### src/rtl/onehot_rr_arbiter.sv
// onehot_rr_arbiter
// Round-robin arbiter with a two-state IDLE/GRANT controller. A grant is held
// until the owner signals done, withdraws its request, or the hold limit
// expires (forced release, flagged by a one-cycle o_timeout pulse).
// Grant vector, grant index, busy and timeout are all registered outputs.

module onehot_rr_arbiter #(
    parameter int BITS     = 9,
    parameter int IDXW     = 4,
    parameter int MAX_HOLD = 16
) (
    input  logic            i_clk,
    input  logic            i_rst,
    input  logic [BITS-1:0] i_req,
    input  logic            i_done,
    output logic [BITS-1:0] o_grant,
    output logic [IDXW-1:0] o_grant_idx,
    output logic            o_busy,
    output logic            o_timeout
);

    localparam int HOLDW = 8;

    typedef enum logic {
        IDLE  = 1'b0,
        GRANT = 1'b1
    } state_t;

    state_t            state_r;
    logic [IDXW-1:0]   ptr_r;
    logic [HOLDW-1:0]  hold_r;

    logic [BITS-1:0]   rot_s;
    logic [IDXW-1:0]   off_s;
    logic [IDXW:0]     sum_s;
    logic [IDXW-1:0]   win_s;
    logic [IDXW-1:0]   ptr_next_s;
    logic              owner_req_s;
    logic [BITS-1:0]   win_onehot_s;

    // Round-robin winner search: rotate requests so ptr sits at bit 0, take the lowest set bit, then undo the rotation.
    always_comb begin
        rot_s = BITS'({i_req, i_req} >> ptr_r);
        off_s = '0;
        for (int k = BITS - 1; k >= 0; k--) begin
            if (rot_s[k]) begin
                off_s = IDXW'(k);
            end else begin
                off_s = off_s;
            end
        end
        sum_s = {1'b0, ptr_r} + {1'b0, off_s};
        if (sum_s >= (IDXW + 1)'(BITS)) begin
            win_s = IDXW'(sum_s - (IDXW + 1)'(BITS));
        end else begin
            win_s = IDXW'(sum_s);
        end
        if (win_s == IDXW'(BITS - 1)) begin
            ptr_next_s = '0;
        end else begin
            ptr_next_s = win_s + IDXW'(1);
        end
        win_onehot_s = {{(BITS - 1){1'b0}}, 1'b1} << win_s;
    end

    // The owner is still requesting when its own bit of i_req remains set.
    assign owner_req_s = |(i_req & o_grant);

    // Controller: grant in IDLE, hold / release / forced timeout in GRANT.
    always_ff @(posedge i_clk or posedge i_rst) begin
        if (i_rst) begin
            state_r     <= IDLE;
            ptr_r       <= '0;
            hold_r      <= '0;
            o_grant     <= '0;
            o_grant_idx <= '0;
            o_busy      <= 1'b0;
            o_timeout   <= 1'b0;
        end else begin
            o_timeout <= 1'b0;
            case (state_r)
                IDLE: begin
                    if (|i_req) begin
                        state_r     <= GRANT;
                        o_grant     <= win_onehot_s;
                        o_grant_idx <= win_s;
                        o_busy      <= 1'b1;
                        ptr_r       <= ptr_next_s;
                        hold_r      <= '0;
                    end else begin
                        o_grant     <= '0;
                        o_grant_idx <= '0;
                        o_busy      <= 1'b0;
                    end
                end
                GRANT: begin
                    // Normal release takes priority over a coincident timeout.
                    if (i_done || !owner_req_s) begin
                        state_r     <= IDLE;
                        o_grant     <= '0;
                        o_grant_idx <= '0;
                        o_busy      <= 1'b0;
                        hold_r      <= '0;
                    end else if (hold_r == HOLDW'(MAX_HOLD - 1)) begin
                        state_r     <= IDLE;
                        o_grant     <= '0;
                        o_grant_idx <= '0;
                        o_busy      <= 1'b0;
                        hold_r      <= '0;
                        o_timeout   <= 1'b1;
                    end else begin
                        hold_r <= hold_r + HOLDW'(1);
                    end
                end
                default: begin
                    state_r     <= IDLE;
                    o_grant     <= '0;
                    o_grant_idx <= '0;
                    o_busy      <= 1'b0;
                    hold_r      <= '0;
                end
            endcase
        end
    end

endmodule

### config.mk
export PLATFORM = asap7
export DESIGN_NAME = onehot_rr_arbiter
export DESIGN_NICKNAME = d
export VERILOG_FILES = /design/src/rtl/onehot_rr_arbiter.sv
export SDC_FILE = /design/constraint.sdc
export NUM_CORES = 1
export LEC_CHECK = 0
export BUFFER_PORTS_ARGS = -buffer_cell BUFx2_ASAP7_75t_R
export CAP_MARGIN = 15
export CORE_MARGIN = 1
export CORE_UTILIZATION = 60
export CORNER = TC
export DETAILED_ROUTE_END_ITERATION = 8
export PLACE_DENSITY = 0.79
export SLEW_MARGIN = 40
export SYNTH_ARGS = -nofsm -noshare
export SYNTH_HDL_FRONTEND = slang
export SYNTH_SLANG_ARGS = --single-unit
### constraint.sdc
# times in ps, capacitances in fF
create_clock -name i_clk -period 780 [get_ports i_clk]
set_input_delay 39 -clock i_clk [delete_from_list [all_inputs] [get_ports i_clk]]
set_output_delay 39 -clock i_clk [all_outputs]
set_load 5 [all_outputs]
Word-level counts from Yosys, hierarchy flattened
Index checks and enable logic that the tools add are counted.
{"block": "totals", "register_bits": 28, "inputBits": 12, "out_inout_bits": 15, "wordCells": 58}
{"block": "op_classes", "addsub": 4, "magnitude_cmp": 1, "n_eq_ne": 4, "shifts": 2, "mux": 33, "bitwise_logic": 2, "n_reduce_logical": 5}
{"cell": "$mux 4", "count": 14}
{"cell": "$mux 9", "count": 3}
{"cell": "$mux 8", "count": 3}
{"cell": "$pmux 9 s2", "count": 1}
{"cell": "$reduce_or 9->1", "count": 2}
{"cell": "$shr 18x4->9", "count": 1}
{"cell": "$pmux 8 s2", "count": 1}
{"cell": "$and 9x9->9", "count": 1}
{"cell": "$shl 1x4->9 const A", "count": 1}
{"cell": "$add 8x1->8 const B", "count": 1}
{"cell": "$eq 8x4->1 const B", "count": 1}
{"cell": "$mux 1", "count": 8}
{"cell": "$pmux 4 s2", "count": 1}
{"cell": "$add 4x4->5", "count": 1}
{"cell": "$ge 5x4->1 const B", "count": 1}
{"cell": "$add 4x1->4 const B", "count": 1}
{"cell": "$eq 4x4->1 const B", "count": 1}
{"cell": "$pmux 1 s2", "count": 2}
{"cell": "$sub 4x4->4 const B", "count": 1}
{"cell": "$ne 3x1->1 const B", "count": 1}
{"cell": "$ne 2x2->1 const B", "count": 1}
{"cell": "$reduce_and 2->1", "count": 1}
{"cell": "$logic_not 1->1", "count": 1}
{"cell": "$logic_or 1x1->1", "count": 1}
{"cell": "$not 1->1", "count": 1}

Logic depth before layout (Yosys ltp)
Gate-level depths: netlist of run 1.
{"block": "logic_depth", "ltp_word": 16, "mapped_depth": 20, "depth_no_buf": 17}

Least setup slack after synthesis of run 1
Ideal clock, no wire load.
{"block": "synth_path", "path_type": "register to register", "startpoint": "register ptr_r[1]", "endpoint": "register o_grant[3]", "arrival_ps": 674.8, "path_slack_ps": 82.7, "stages_incl_launch_ff": 21, "path_buffers": 3, "cell_sequence": "DFFASRHQNx1 > BUFx6f > BUFx12f > AND2x2 > AO21x1 > AO22x1 > OR3x1 > AOI22x1 > AO221x1 > AO21x1 > OR2x2 > BUFx2 > MAJx2 > AOI21x1 > FAx1 > NAND2x1 > AND4x1 > NOR2x1 > AO32x2 > NOR2x1 > AO32x1"}
{"block": "synth_via", "elab_chain_len": 16}
{"element": "start: declaration", "line_no": "30", "text": "logic [IDXW-1:0] ptr_r;"}
{"element": "start signal: assignment", "line_no": "88", "text": "ptr_r <= ptr_next_s;"}
{"element": "$shr 18x4->9", "line_no": "43", "text": "rot_s = BITS'({i_req, i_req} >> ptr_r);"}
{"element": "$mux 4 (9 in a row)", "line_no": "46", "text": "if (rot_s[k]) begin"}
{"element": "$add 4x4->5 *", "line_no": "52", "text": "sum_s = {1'b0, ptr_r} + {1'b0, off_s};"}
{"element": "$sub 4x4->4 or $ge 5x4->1 (tied branches)", "line_no": "54, 53"}
{"element": "$mux 4 *", "line_no": "53", "text": "if (sum_s >= (IDXW + 1)'(BITS)) begin"}
{"element": "$shl 1x4->9 *", "line_no": "63", "text": "win_onehot_s = {{(BITS - 1){1'b0}}, 1'b1} << win_s;"}
{"element": "$mux 9 *", "line_no": "83", "text": "if (|i_req) begin"}
{"element": "$pmux 9 s2 *", "line_no": "81", "text": "case (state_r)"}
{"element": "end signal: assignment", "line_no": "85", "text": "o_grant <= win_onehot_s;"}
{"element": "end: declaration", "line_no": "16", "text": "output logic [BITS-1:0] o_grant,"}
Every way passes the cells marked *; elsewhere a longest branch is shown, timed or not.
A chain may end at the register's enable or synchronous reset.

Final worst setup path of run 1
{"block": "layout_path", "startpoint": "register ptr_r[1]", "endpoint": "register o_grant[0]"}
The elaborated chain is that of the path after synthesis.

==> flow_summary.yaml, run 1 <==
critical_path:
  worst_path_dominant_cell_family: "compound AO/OA/AOI/OAI gates"
  critPathKind: "register to register"
  worst_path_largest_cell_delay_ps: 114
  timing.critical_path.from_type: "register"
  r2r_cells: 17
  worstPathBufferInverterCount: 1
  timing.reg2reg.setup_slack_ps: 63
  endpoint_kind: "register"
  rr_endpoint: "o_grant[0]"
  cp.arrival_ps: 755
  worst_r2r_startpoint: "ptr_r[1]"
  crit_path_cell_trace: "INVx1, AO21x1, AO22x1, OR3x1, AOI22x1, AO221x1, AO21x1, OR2x2, MAJx2, AOI21x1, FAx1, NAND2x1, AND4x1, NOR2x1, AO32x2, NOR2x1, AO32x1"
  worst_path_maximum_fanout: 11
  critical_path_data_required_time_ps: 818
  critPathSlowestCell: "DFFASRHQNx1"
cts:
  cts.hold.buffers_added: 0
  ctsRootBufferMaster: "BUFx2"
  clk_latency_ps: 52
  cts_made_buffers: 3
  numClockSinks: 27
  post_cts_resize_count: 0
  htree_depth: 1
  clk_transition_reported_paths_ps: 45
  cts_tree: "done"
  clock_tree.buffer_depth: 2
  cts.repair_timing.setup_buffer_count: 0
power_and_ir_drop:
  cellPowerDensity_mw_per_mm2: 11300
  total_switching_power_mw: 0.232
  vdd_drop_max_mv: 3.23
  sw_frac_of_total: 0.510
  share_seq_of_total_power: 0.113
  p_clk_frac: 0.047
  share_comb_of_total_power: 0.841
  internal_power_mw: 0.223
  leakagePower_nw: 28.1
  post-layout-total-power_mw: 0.455
synthesis:
  postSynth.topFlopCell: "DFFASRHQNx1"
  synth-seq-area-share: 0.283
  postSynthRegisterBits: 27
  post_synth_fa_ha_maj_area_fraction: 0.0149
  synth_cell_types: 40
  synth-compound-area-share: 0.336
  post_synthesis_area_per_instance_um2: 0.125
  syn_warnings: 1
  syn-cell-area_um2: 36.1
  postSynthCellCount: 290
  async_reset_ff_frac: 1.00
  synthesized_area_fraction_occupied_by_and_or_nand_nor_cells: 0.248
  main_combinational_cell_family_by_area_after_synthesis: "compound AO/OA/AOI/OAI gates"
  yosys.area_share.xor_xnor: 0.0266
cells_and_area:
  filler_cell_count: 313
  multiInputGateArea_um2: 22.6
  layout.core_utilization: 0.693
  seq_area_um2: 10.2
  nets_final: 352
  area_growth_syn_to_layout_pct: 11.9
  drive_gt1_frac: 0.306
  antenna-diode-count: 0
sta:
  maxSlewHeadroom: 0.604
  post-route-period-util: 0.919
  hold_violations: 0
  transition_time_of_the_tightest_slew_check_pin_ps: 127
  setup_clock_skew_after_layout_ps: 5.33
  period_needed_ps: 717
  fin_ws_ps: 62.9
  grt_setup_unrepaired: "no"
  timing_max_transition_violations_final: 0
  fmax_mhz: 1390
  setup_viol: 0
  tns_ps: 0
floorplan:
  placement_rows: 28
  die_area_um2: 95.2
  start_util: 0.619
  core_area_um2: 58.4
  chipWidth_um: 9.76
  chipHeight_um: 9.76
  io_pins: 27
routing:
  drt_first_iter_violations: 92
  antenna_left: 0
  wl_um: 766
  wl_per_cell_um: 1.95
  number_of_drc_violations_after_detailed_routing: 0
  routed-via-count: 2931
  first_pass_iters: 4
  avg_vias_per_cell: 7.46
global_routing:
  grt_pass1_vias: 2630
  grt-ovfl-total: 0
  pin_count_of_the_biggest_net_entering_global_routing: 28
  globalRouteTotalUtil: 0.0978
  grt_first_pass_wirelength_mm: 1.24
placement:
  place_hpwl_um: 610
  gpl.final_weighted_congestion: 0.563
  dp_slack_ps: 23.5
  numPortBuffers: 26
worst_hold_path:
  holdCritPathClass: "input pin to async pin"
job:
  maxCapViolations: 0
status:
  status: "finished, final reports clean"
## per-stage QoR
stage / hold WS, ps / cells / cell area, um2
floorplan: 55.2 / 316 / 37.3
global placement: 57.8 / 388 / 39.9
detailed placement: 58.0 / 388 / 39.9
CTS: 5.84 / 392 / 40.4
global route: 5.37 / 393 / 40.4
finish: 3.73 / 393 / 40.4
## worst max path at each step
stage	cells after the start	endpoint	slack, ps	startpoint
after floorplan	20	o_grant[3]	83	ptr_r[1]
after global placement	18	o_grant[3]	36	ptr_r[1]
after detailed placement	18	o_grant[0]	24	ptr_r[1]
after CTS	18	o_grant[0]	22	ptr_r[1]
after global routing	17	o_grant[0]	41	ptr_r[1]
final	17	o_grant[0]	63	ptr_r[1]
## per-layer routing
layer  wire length (um)  part of all wire  up-vias  track usage
M1                    -                 -     1108            -
M3                  384              0.50      227        0.202
M2                  273              0.36     1585        0.231
M7                    0                 0        -            0
M6                    0                 0        0            0
M5                    6            0.0078        0      0.00880
M4                  102              0.13       11       0.0291
## cell usage in the layout, fill, tap and decap left out, drive strengths merged, types with 3 or more instances in the layout
| cell | n |
|---|---|
| INV | 41 |
| XNOR2 | 4 |
| OAI21 | 11 |
| AOI21 | 9 |
| OR3 | 14 |
| OR4 | 7 |
| AND2 | 13 |
| NAND2 | 18 |
| NOR2 | 12 |
| AO22 | 7 |
| AND3 | 12 |
| BUF | 37 |
| TIEHI | 27 |
| NAND3 | 3 |
| AO221 | 6 |
| OA211 | 12 |
| DFFASRHQN | 27 |
| OA21 | 14 |
| AO32 | 14 |
| AOI22 | 4 |
| OR2 | 10 |
| AND4 | 4 |
| AO21 | 16 |
## kinds of logic after synthesis
family	after synthesis
xor gates and xnor gates	6
AOI/OAI and AO/OA	101
other	1
and+or+nand+nor	95
adders and majority gates	3
buffers and inverters	57
DFF	27
## synthesized netlist by cell type, types with 9 or more instances
cell         instances  area (um2)
INVx1               41        1.79
DFFASRHQNx1         27        10.2
NAND2x1             16        1.40
AO21x1              15        1.31
OA21x2              14        1.43
OR3x1               14        1.22
AO32x1              13        1.52
AND2x2              12        1.05
AND3x1              12        1.05
BUFx2               12       0.875
NOR2x1              12        1.05
OA211x2             12        1.40
OAI21x1             11        1.28
OR2x2               10       0.875
AOI21x1              9        1.05
## area by class of cell
type,instances,area share
flip-flops and latches,27,0.253
repair buffers,33,0.0634
tie cells,27,0.0292
inverters,41,0.0447
clock buffers,4,0.0105
multi-input cells,205,0.559
well taps,56,0.0404
## worst register-to-register path: cells and delay by family (launching register included)
family          cells  stage delay, ps
compound gates      8             250
simple gates        6             170
fa+ha+maj           2             121
flops               1             114
buf+inv             1              49
## sequential cells by signal (all words and copies together) (netlist names)
register / flops
hold_r: 8
state_r: 1
o_grant: 9
o_busy: 1
o_timeout: 1
ptr_r: 4
o_grant_idx: 3
## power groups by stage
stage | registers [mW] | clock network, mW | logic, mW
detailed placement | 0.0525 | 0 | 0.376
finish | 0.0514 | 0.0212 | 0.383
global placement | 0.0522 | 0 | 0.373
floorplan | 0.0502 | 0 | 0.342
global route | 0.0519 | 0.0225 | 0.397
CTS | 0.0514 | 0.0214 | 0.378
(Power assumes the default switching activity.)
==> run 2, diff against run 1 <==
Settings changed: CORE_UTILIZATION 60 to 54, PLACE_DENSITY 0.79 to 0.75.
Clock period 780 ps to 640 ps, I/O delays scaled along.
==> run 2 against run 1 <==
Net effect: sequential share of layout area decreased by 0.99 points; cell count increased by 4.3%; clock skew increased by 0.58 ps; critical path type unchanged; total power increased by 29%; first-iteration DRC count decreased by 33%; combinational power increased by 32%; worst setup slack got worse by 48 ps; worst hold slack improved by 10 ps.
==> flow_summary.yaml, run 2 (same netlist as run 1, synthesis figures left out) <==
sta:
  fin_ws_ps: 15.2
  hold_violations: 0
  transition_time_of_the_tightest_slew_check_pin_ps: 123
  post-route-period-util: 0.976
  maxSlewHeadroom: 0.614
  setup_viol: 0
  fmax_mhz: 1600
  timing_max_transition_violations_final: 0
  period_needed_ps: 625
  setup_clock_skew_after_layout_ps: 5.90
routing:
  number_of_drc_violations_after_detailed_routing: 0
  avg_vias_per_cell: 7.28
  wl_per_cell_um: 1.94
  routed-via-count: 2985
  drt_first_iter_violations: 62
  wl_um: 794
  first_pass_iters: 4
  antenna_left: 0
critical_path:
  worst_path_dominant_cell_family: "compound AO/OA/AOI/OAI gates"
  timing.reg2reg.setup_slack_ps: 15
  crit_path_cell_trace: "BUFx4, OA211x2, OR3x1, NAND3x1, AOI22x1, AO221x1, AO21x1, OR2x2, MAJx2, AOI21x1, FAx1, BUFx3, NAND2x1, AND4x1, NOR2x1, AO32x2, NOR2x2, AO32x1"
  critPathKind: "register to register"
  worst_path_maximum_fanout: 13
  critical_path_data_required_time_ps: 672
  timing.critical_path.from_type: "register"
  cp.arrival_ps: 657
  critPathSlowestCell: "DFFASRHQNx1"
  worst_r2r_startpoint: "ptr_r[1]"
  worstPathBufferInverterCount: 2
  rr_endpoint: "o_grant[3]"
  r2r_cells: 18
  endpoint_kind: "register"
  worst_path_largest_cell_delay_ps: 88
global_routing:
  grt_first_pass_wirelength_mm: 1.30
  grt-ovfl-total: 0
  pin_count_of_the_biggest_net_entering_global_routing: 28
  globalRouteTotalUtil: 0.0973
  grt_pass1_vias: 2788
cts:
  cts_tree: "done"
  ctsRootBufferMaster: "BUFx2"
  clk_latency_ps: 51
  htree_depth: 1
  numClockSinks: 27
  clk_transition_reported_paths_ps: 44
  clock_tree.buffer_depth: 2
  cts_made_buffers: 3
placement:
  numPortBuffers: 26
  place_hpwl_um: 628
  dp_slack_ps: 5.65
  gpl.final_weighted_congestion: 0.588
  dpl_cell_area_um2: 40.7
floorplan:
  core_area_um2: 63.4
  chipWidth_um: 10.2
  die_area_um2: 104
  start_util: 0.570
  placement_rows: 29
  chipHeight_um: 10.2
  io_pins: 27
power_and_ir_drop:
  p_clk_frac: 0.035
  sw_frac_of_total: 0.497
  cellPowerDensity_mw_per_mm2: 13900
  share_comb_of_total_power: 0.861
  total_switching_power_mw: 0.291
  leakagePower_nw: 30.3
  post-layout-total-power_mw: 0.586
  vdd_drop_max_mv: 4.18
  share_seq_of_total_power: 0.104
  internal_power_mw: 0.295
cells_and_area:
  nets_final: 367
  finalInstanceArea_um2: 42.1
  antenna-diode-count: 0
  largest_register_ff_count: 9
  reg_top3: "o_grant (9), hold_r (8), ptr_r (4)"
  largest_register: "o_grant"
  area_growth_syn_to_layout_pct: 16.5
  seq_area_um2: 10.2
  mostFrequentLayoutCells: "INVx1 (39), BUFx2 (31), DFFASRHQNx1 (27), TIEHIx1 (27), BUFx3 (17)"
  multiInputGateArea_um2: 22.9
  layout.cells.most_common: "INVx1"
  drive_gt1_frac: 0.352
  filler_cell_count: 357
  layout.core_utilization: 0.664
status:
  status: "finished, final reports clean"
job:
  maxCapViolations: 0
worst_hold_path:
  holdCritPathClass: "input pin to async pin"
## run 2: timing repair
| action | 4_1_cts | 5_1_grt |
|---|---|---|
| resized for setup | 0 | 6 |
| gates cloned | 0 | 2 |
| pin swaps | 1 | 4 |
| hold buffers | 1 | 0 |
| setup buffers | 2 | 4 |
| endpoints found under the hold margin | 1 | 0 |
| setup endpoints to repair | 4 | 7 |
## run 2: worst max-delay path by stage
stage	start	to	slack, ps	depth (start not counted)
after floorplan	ptr_r[1]	o_grant[3]	-51	20
after global placement	ptr_r[1]	o_grant[3]	12	16
after detailed placement	ptr_r[1]	o_grant[2]	6	16
after CTS	ptr_r[1]	o_grant[3]	10	18
after global routing	ptr_r[1]	o_grant[0]	-2	18
final	ptr_r[1]	o_grant[3]	15	18
## run 2: power by group through the flow
stage	registers (mW)	clock network, mW	logic (mW)
floorplan	0.0612	0	0.422
global placement	0.0620	0	0.472
detailed placement	0.0624	0	0.474
CTS	0.0603	0.0207	0.483
global route	0.0618	0.0215	0.524
finish	0.0611	0.0205	0.504
## run 2: per-stage QoR
stage	setup TNS, ps	std cells	hold WS, ps
2_1_floorplan	-394	316	55.2
3_3_place_gp	0	397	56.9
3_5_place_dp	0	397	58.0
4_1_cts	0	404	15.8
5_1_grt	-5.57	410	16.9
6_report	0	410	14.1
## run 2: final cells by class
type / instances / share of cell area
multi-input combinational: 205 / 0.543
timing repair buffer: 48 / 0.0953
inverter: 41 / 0.0433
tap: 58 / 0.0402
clock buffer: 4 / 0.00693
sequential: 27 / 0.243
tie: 27 / 0.0281
## run 2: metal layers
metal / part of all wire / wire (um) / GRT usage
M2: 0.34 / 269 / 0.222
M6: 0 / 0 / 0
M3: 0.53 / 418 / 0.208
M7: 0 / 0 / 0
M4: 0.11 / 85 / 0.0185
M5: 0.025 / 20 / 0.0214
## run 2: worst register-to-register path: cells and delay by family (launching register included)
kind | cells | stage delay (ps)
buffers and inverters | 2 | 75
AND/OR/NAND/NOR | 7 | 163
adder cells (fa/ha/maj) | 2 | 73
AO/OA/AOI/OAI | 7 | 207
flip-flops | 1 | 88
==> run 3, diff against run 2 <==
Settings changed: REMOVE_ABC_BUFFERS set to 1.
==> run 3 against run 2 <==
Net effect: the run now ends with negative hold slack unresolved; non-clock buffer count fell by 3; sequential share of layout area rose by 0.093 points; worst hold slack got worse by 16 ps; first-iteration DRC count fell by 8.1%; sequential power rose by 1%; final area fell by 0.38%; flip-flop and latch count did not move; routed wire length rose by 0.38%; global-route usage fell by 0.38 points; largest power group unchanged; highest routed layer unchanged.
==> flow_summary.yaml, run 3 (same netlist as run 1, synthesis figures left out) <==
status:
  status: "finished, violations left"
  violations: "negative hold slack"
placement:
  numPortBuffers: 26
  dpl_cell_area_um2: 40.3
  gpl.final_weighted_congestion: 0.613
  place_hpwl_um: 604
  dpl.cell_count: 394
cts:
  htree_depth: 1
  clk_latency_ps: 51
  numClockSinks: 27
  cts_tree: "done"
  clk_transition_reported_paths_ps: 43
  ctsRootBufferMaster: "BUFx2"
  cts_made_buffers: 3
  clock_tree.buffer_depth: 2
critical_path:
  worst_path_maximum_fanout: 7
  endpoint_kind: "register"
  rr_endpoint: "o_grant[3]"
  critical_path_data_required_time_ps: 673
  r2r_cells: 18
  timing.critical_path.from_type: "register"
  cp.arrival_ps: 670
  critPathKind: "register to register"
  timing.reg2reg.setup_slack_ps: 3
  worst_r2r_startpoint: "ptr_r[1]"
routing:
  routed-via-count: 3002
  dr_wl_m3_um: 414
  number_of_drc_violations_after_detailed_routing: 0
  first_pass_iters: 4
  route.m4.wl_um: 95
  avg_vias_per_cell: 7.38
  wl_m2_um: 270
  drt_first_iter_violations: 57
  wl_um: 797
  wl_per_cell_um: 1.96
  antenna_left: 0
power_and_ir_drop:
  internal_power_mw: 0.294
  vdd_drop_max_mv: 3.64
  cellPowerDensity_mw_per_mm2: 14000
  share_comb_of_total_power: 0.859
  p_clk_frac: 0.035
  sw_frac_of_total: 0.497
  share_seq_of_total_power: 0.106
  total_switching_power_mw: 0.291
  leakagePower_nw: 30.0
sta:
  hold_violations: 12
  grt_setup_unrepaired: "yes"
  setup_clock_skew_after_layout_ps: 4.77
  transition_time_of_the_tightest_slew_check_pin_ps: 124
  hold-worst-slack_ps: -1.52
  timing_max_transition_violations_final: 0
  period_needed_ps: 637
  post-route-period-util: 0.995
  maxSlewHeadroom: 0.612
  setup_viol: 0
  fmax_mhz: 1570
floorplan:
  die_area_um2: 104
  chipWidth_um: 10.2
  core_area_um2: 63.4
  placement_rows: 29
  io_pins: 27
  chipHeight_um: 10.2
  start_util: 0.570
cells_and_area:
  antenna-diode-count: 0
  drive_gt1_frac: 0.347
  nets_final: 364
  finalInstanceArea_um2: 41.9
  mostFrequentLayoutCells: "INVx1 (39), BUFx2 (30), DFFASRHQNx1 (27), TIEHIx1 (27), BUFx3 (15)"
  largest_register: "o_grant"
  largest_register_ff_count: 9
  area_growth_syn_to_layout_pct: 16.1
  stdcell_count: 407
  reg_top3: "o_grant (9), hold_r (8), ptr_r (4)"
  layout.cells.most_common: "INVx1"
job:
  maxCapViolations: 0
global_routing:
  pin_count_of_the_biggest_net_entering_global_routing: 28
  globalRouteTotalUtil: 0.0935
  grt_first_pass_wirelength_mm: 1.24
  grt-ovfl-total: 0
  grt_pass1_vias: 2611
worst_hold_path:
  holdCritPathClass: "input pin to async pin"
-- run 3: timing repair --
| item | CTS | global route |
|---|---|---|
| hold buffers | 0 | 0 |
| setup endpoints to repair | 6 | 8 |
| gates resized for setup | 1 | 11 |
| pin swaps | 2 | 10 |
| gates cloned | 0 | 2 |
| setup buffers | 2 | 5 |
| endpoints found under the hold margin | 0 | 0 |
-- run 3: per-layer routing --
metal / GRT usage / part of all wire / vias to the layer above
M1: - / - / 1132
M2: 0.219 / 0.34 / 1639
M3: 0.196 / 0.52 / 211
M4: 0.0201 / 0.12 / 20
M5: 0.0172 / 0.020 / 0
M6: 0 / 0 / 0
M7: 0 / 0 / -
-- run 3: worst max-delay path by stage --
stage | startpoint | end | slack, ps | cells past startpoint
floorplan | ptr_r[1] | o_grant[0] | -159 | 15
global placement | ptr_r[1] | o_grant[3] | 2 | 18
detailed placement | ptr_r[1] | o_grant[3] | -10 | 18
CTS | ptr_r[1] | o_grant[3] | 0.3 | 18
global route | ptr_r[1] | o_grant[3] | -8 | 18
finish | ptr_r[1] | o_grant[3] | 3 | 18
-- run 3: final cells by class --
type,count,area (um2)
multi-input cells,205,22.8
fillers,365,21.5
flip-flops and latches,27,10.2
repair buffers,45,3.91
inverters,41,1.82
well taps,58,1.69
tie cells,27,1.18
clock buffers,4,0.292
-- run 3: critical path, cell delays in order, from the launching register on --
cell and delay [ps]:
DFFASRHQNx1 84, BUFx4f 34, NAND2x1 18, OA211x2 39, OR3x1 29, AO21x1 23
AO21x1 21, AO221x1 36, AO21x2 30, OR2x2 27, MAJx2 31, AOI21x1 15
FAx1 61, NAND2x1 30, AND4x1 36, NOR2x1 10, AO32x2 46, NOR2x2 16
AO32x1 27
-- run 3: power groups by stage --
stage | clock network [mW] | registers [mW] | logic (mW)
floorplan | 0 | 0.0773 | 0.380
global placement | 0 | 0.0623 | 0.466
detailed placement | 0 | 0.0624 | 0.469
CTS | 0.0209 | 0.0607 | 0.474
global route | 0.0223 | 0.0622 | 0.521
finish | 0.0208 | 0.0618 | 0.503
-- run 3: metrics by stage --
stage          power, mW  setup WS [ps]  setup TNS (ps)  hold WS, ps  utilization
2_1_floorplan      0.458           -159           -2016         55.2            -
3_3_place_gp       0.528           2.21               0         56.6        0.636
3_5_place_dp       0.531          -9.64           -33.2         57.0        0.636
4_1_cts            0.556          0.344               0        0.576        0.644
5_1_grt            0.606          -8.41           -33.1        0.684        0.661
6_report           0.585           3.20               0        -1.52        0.661
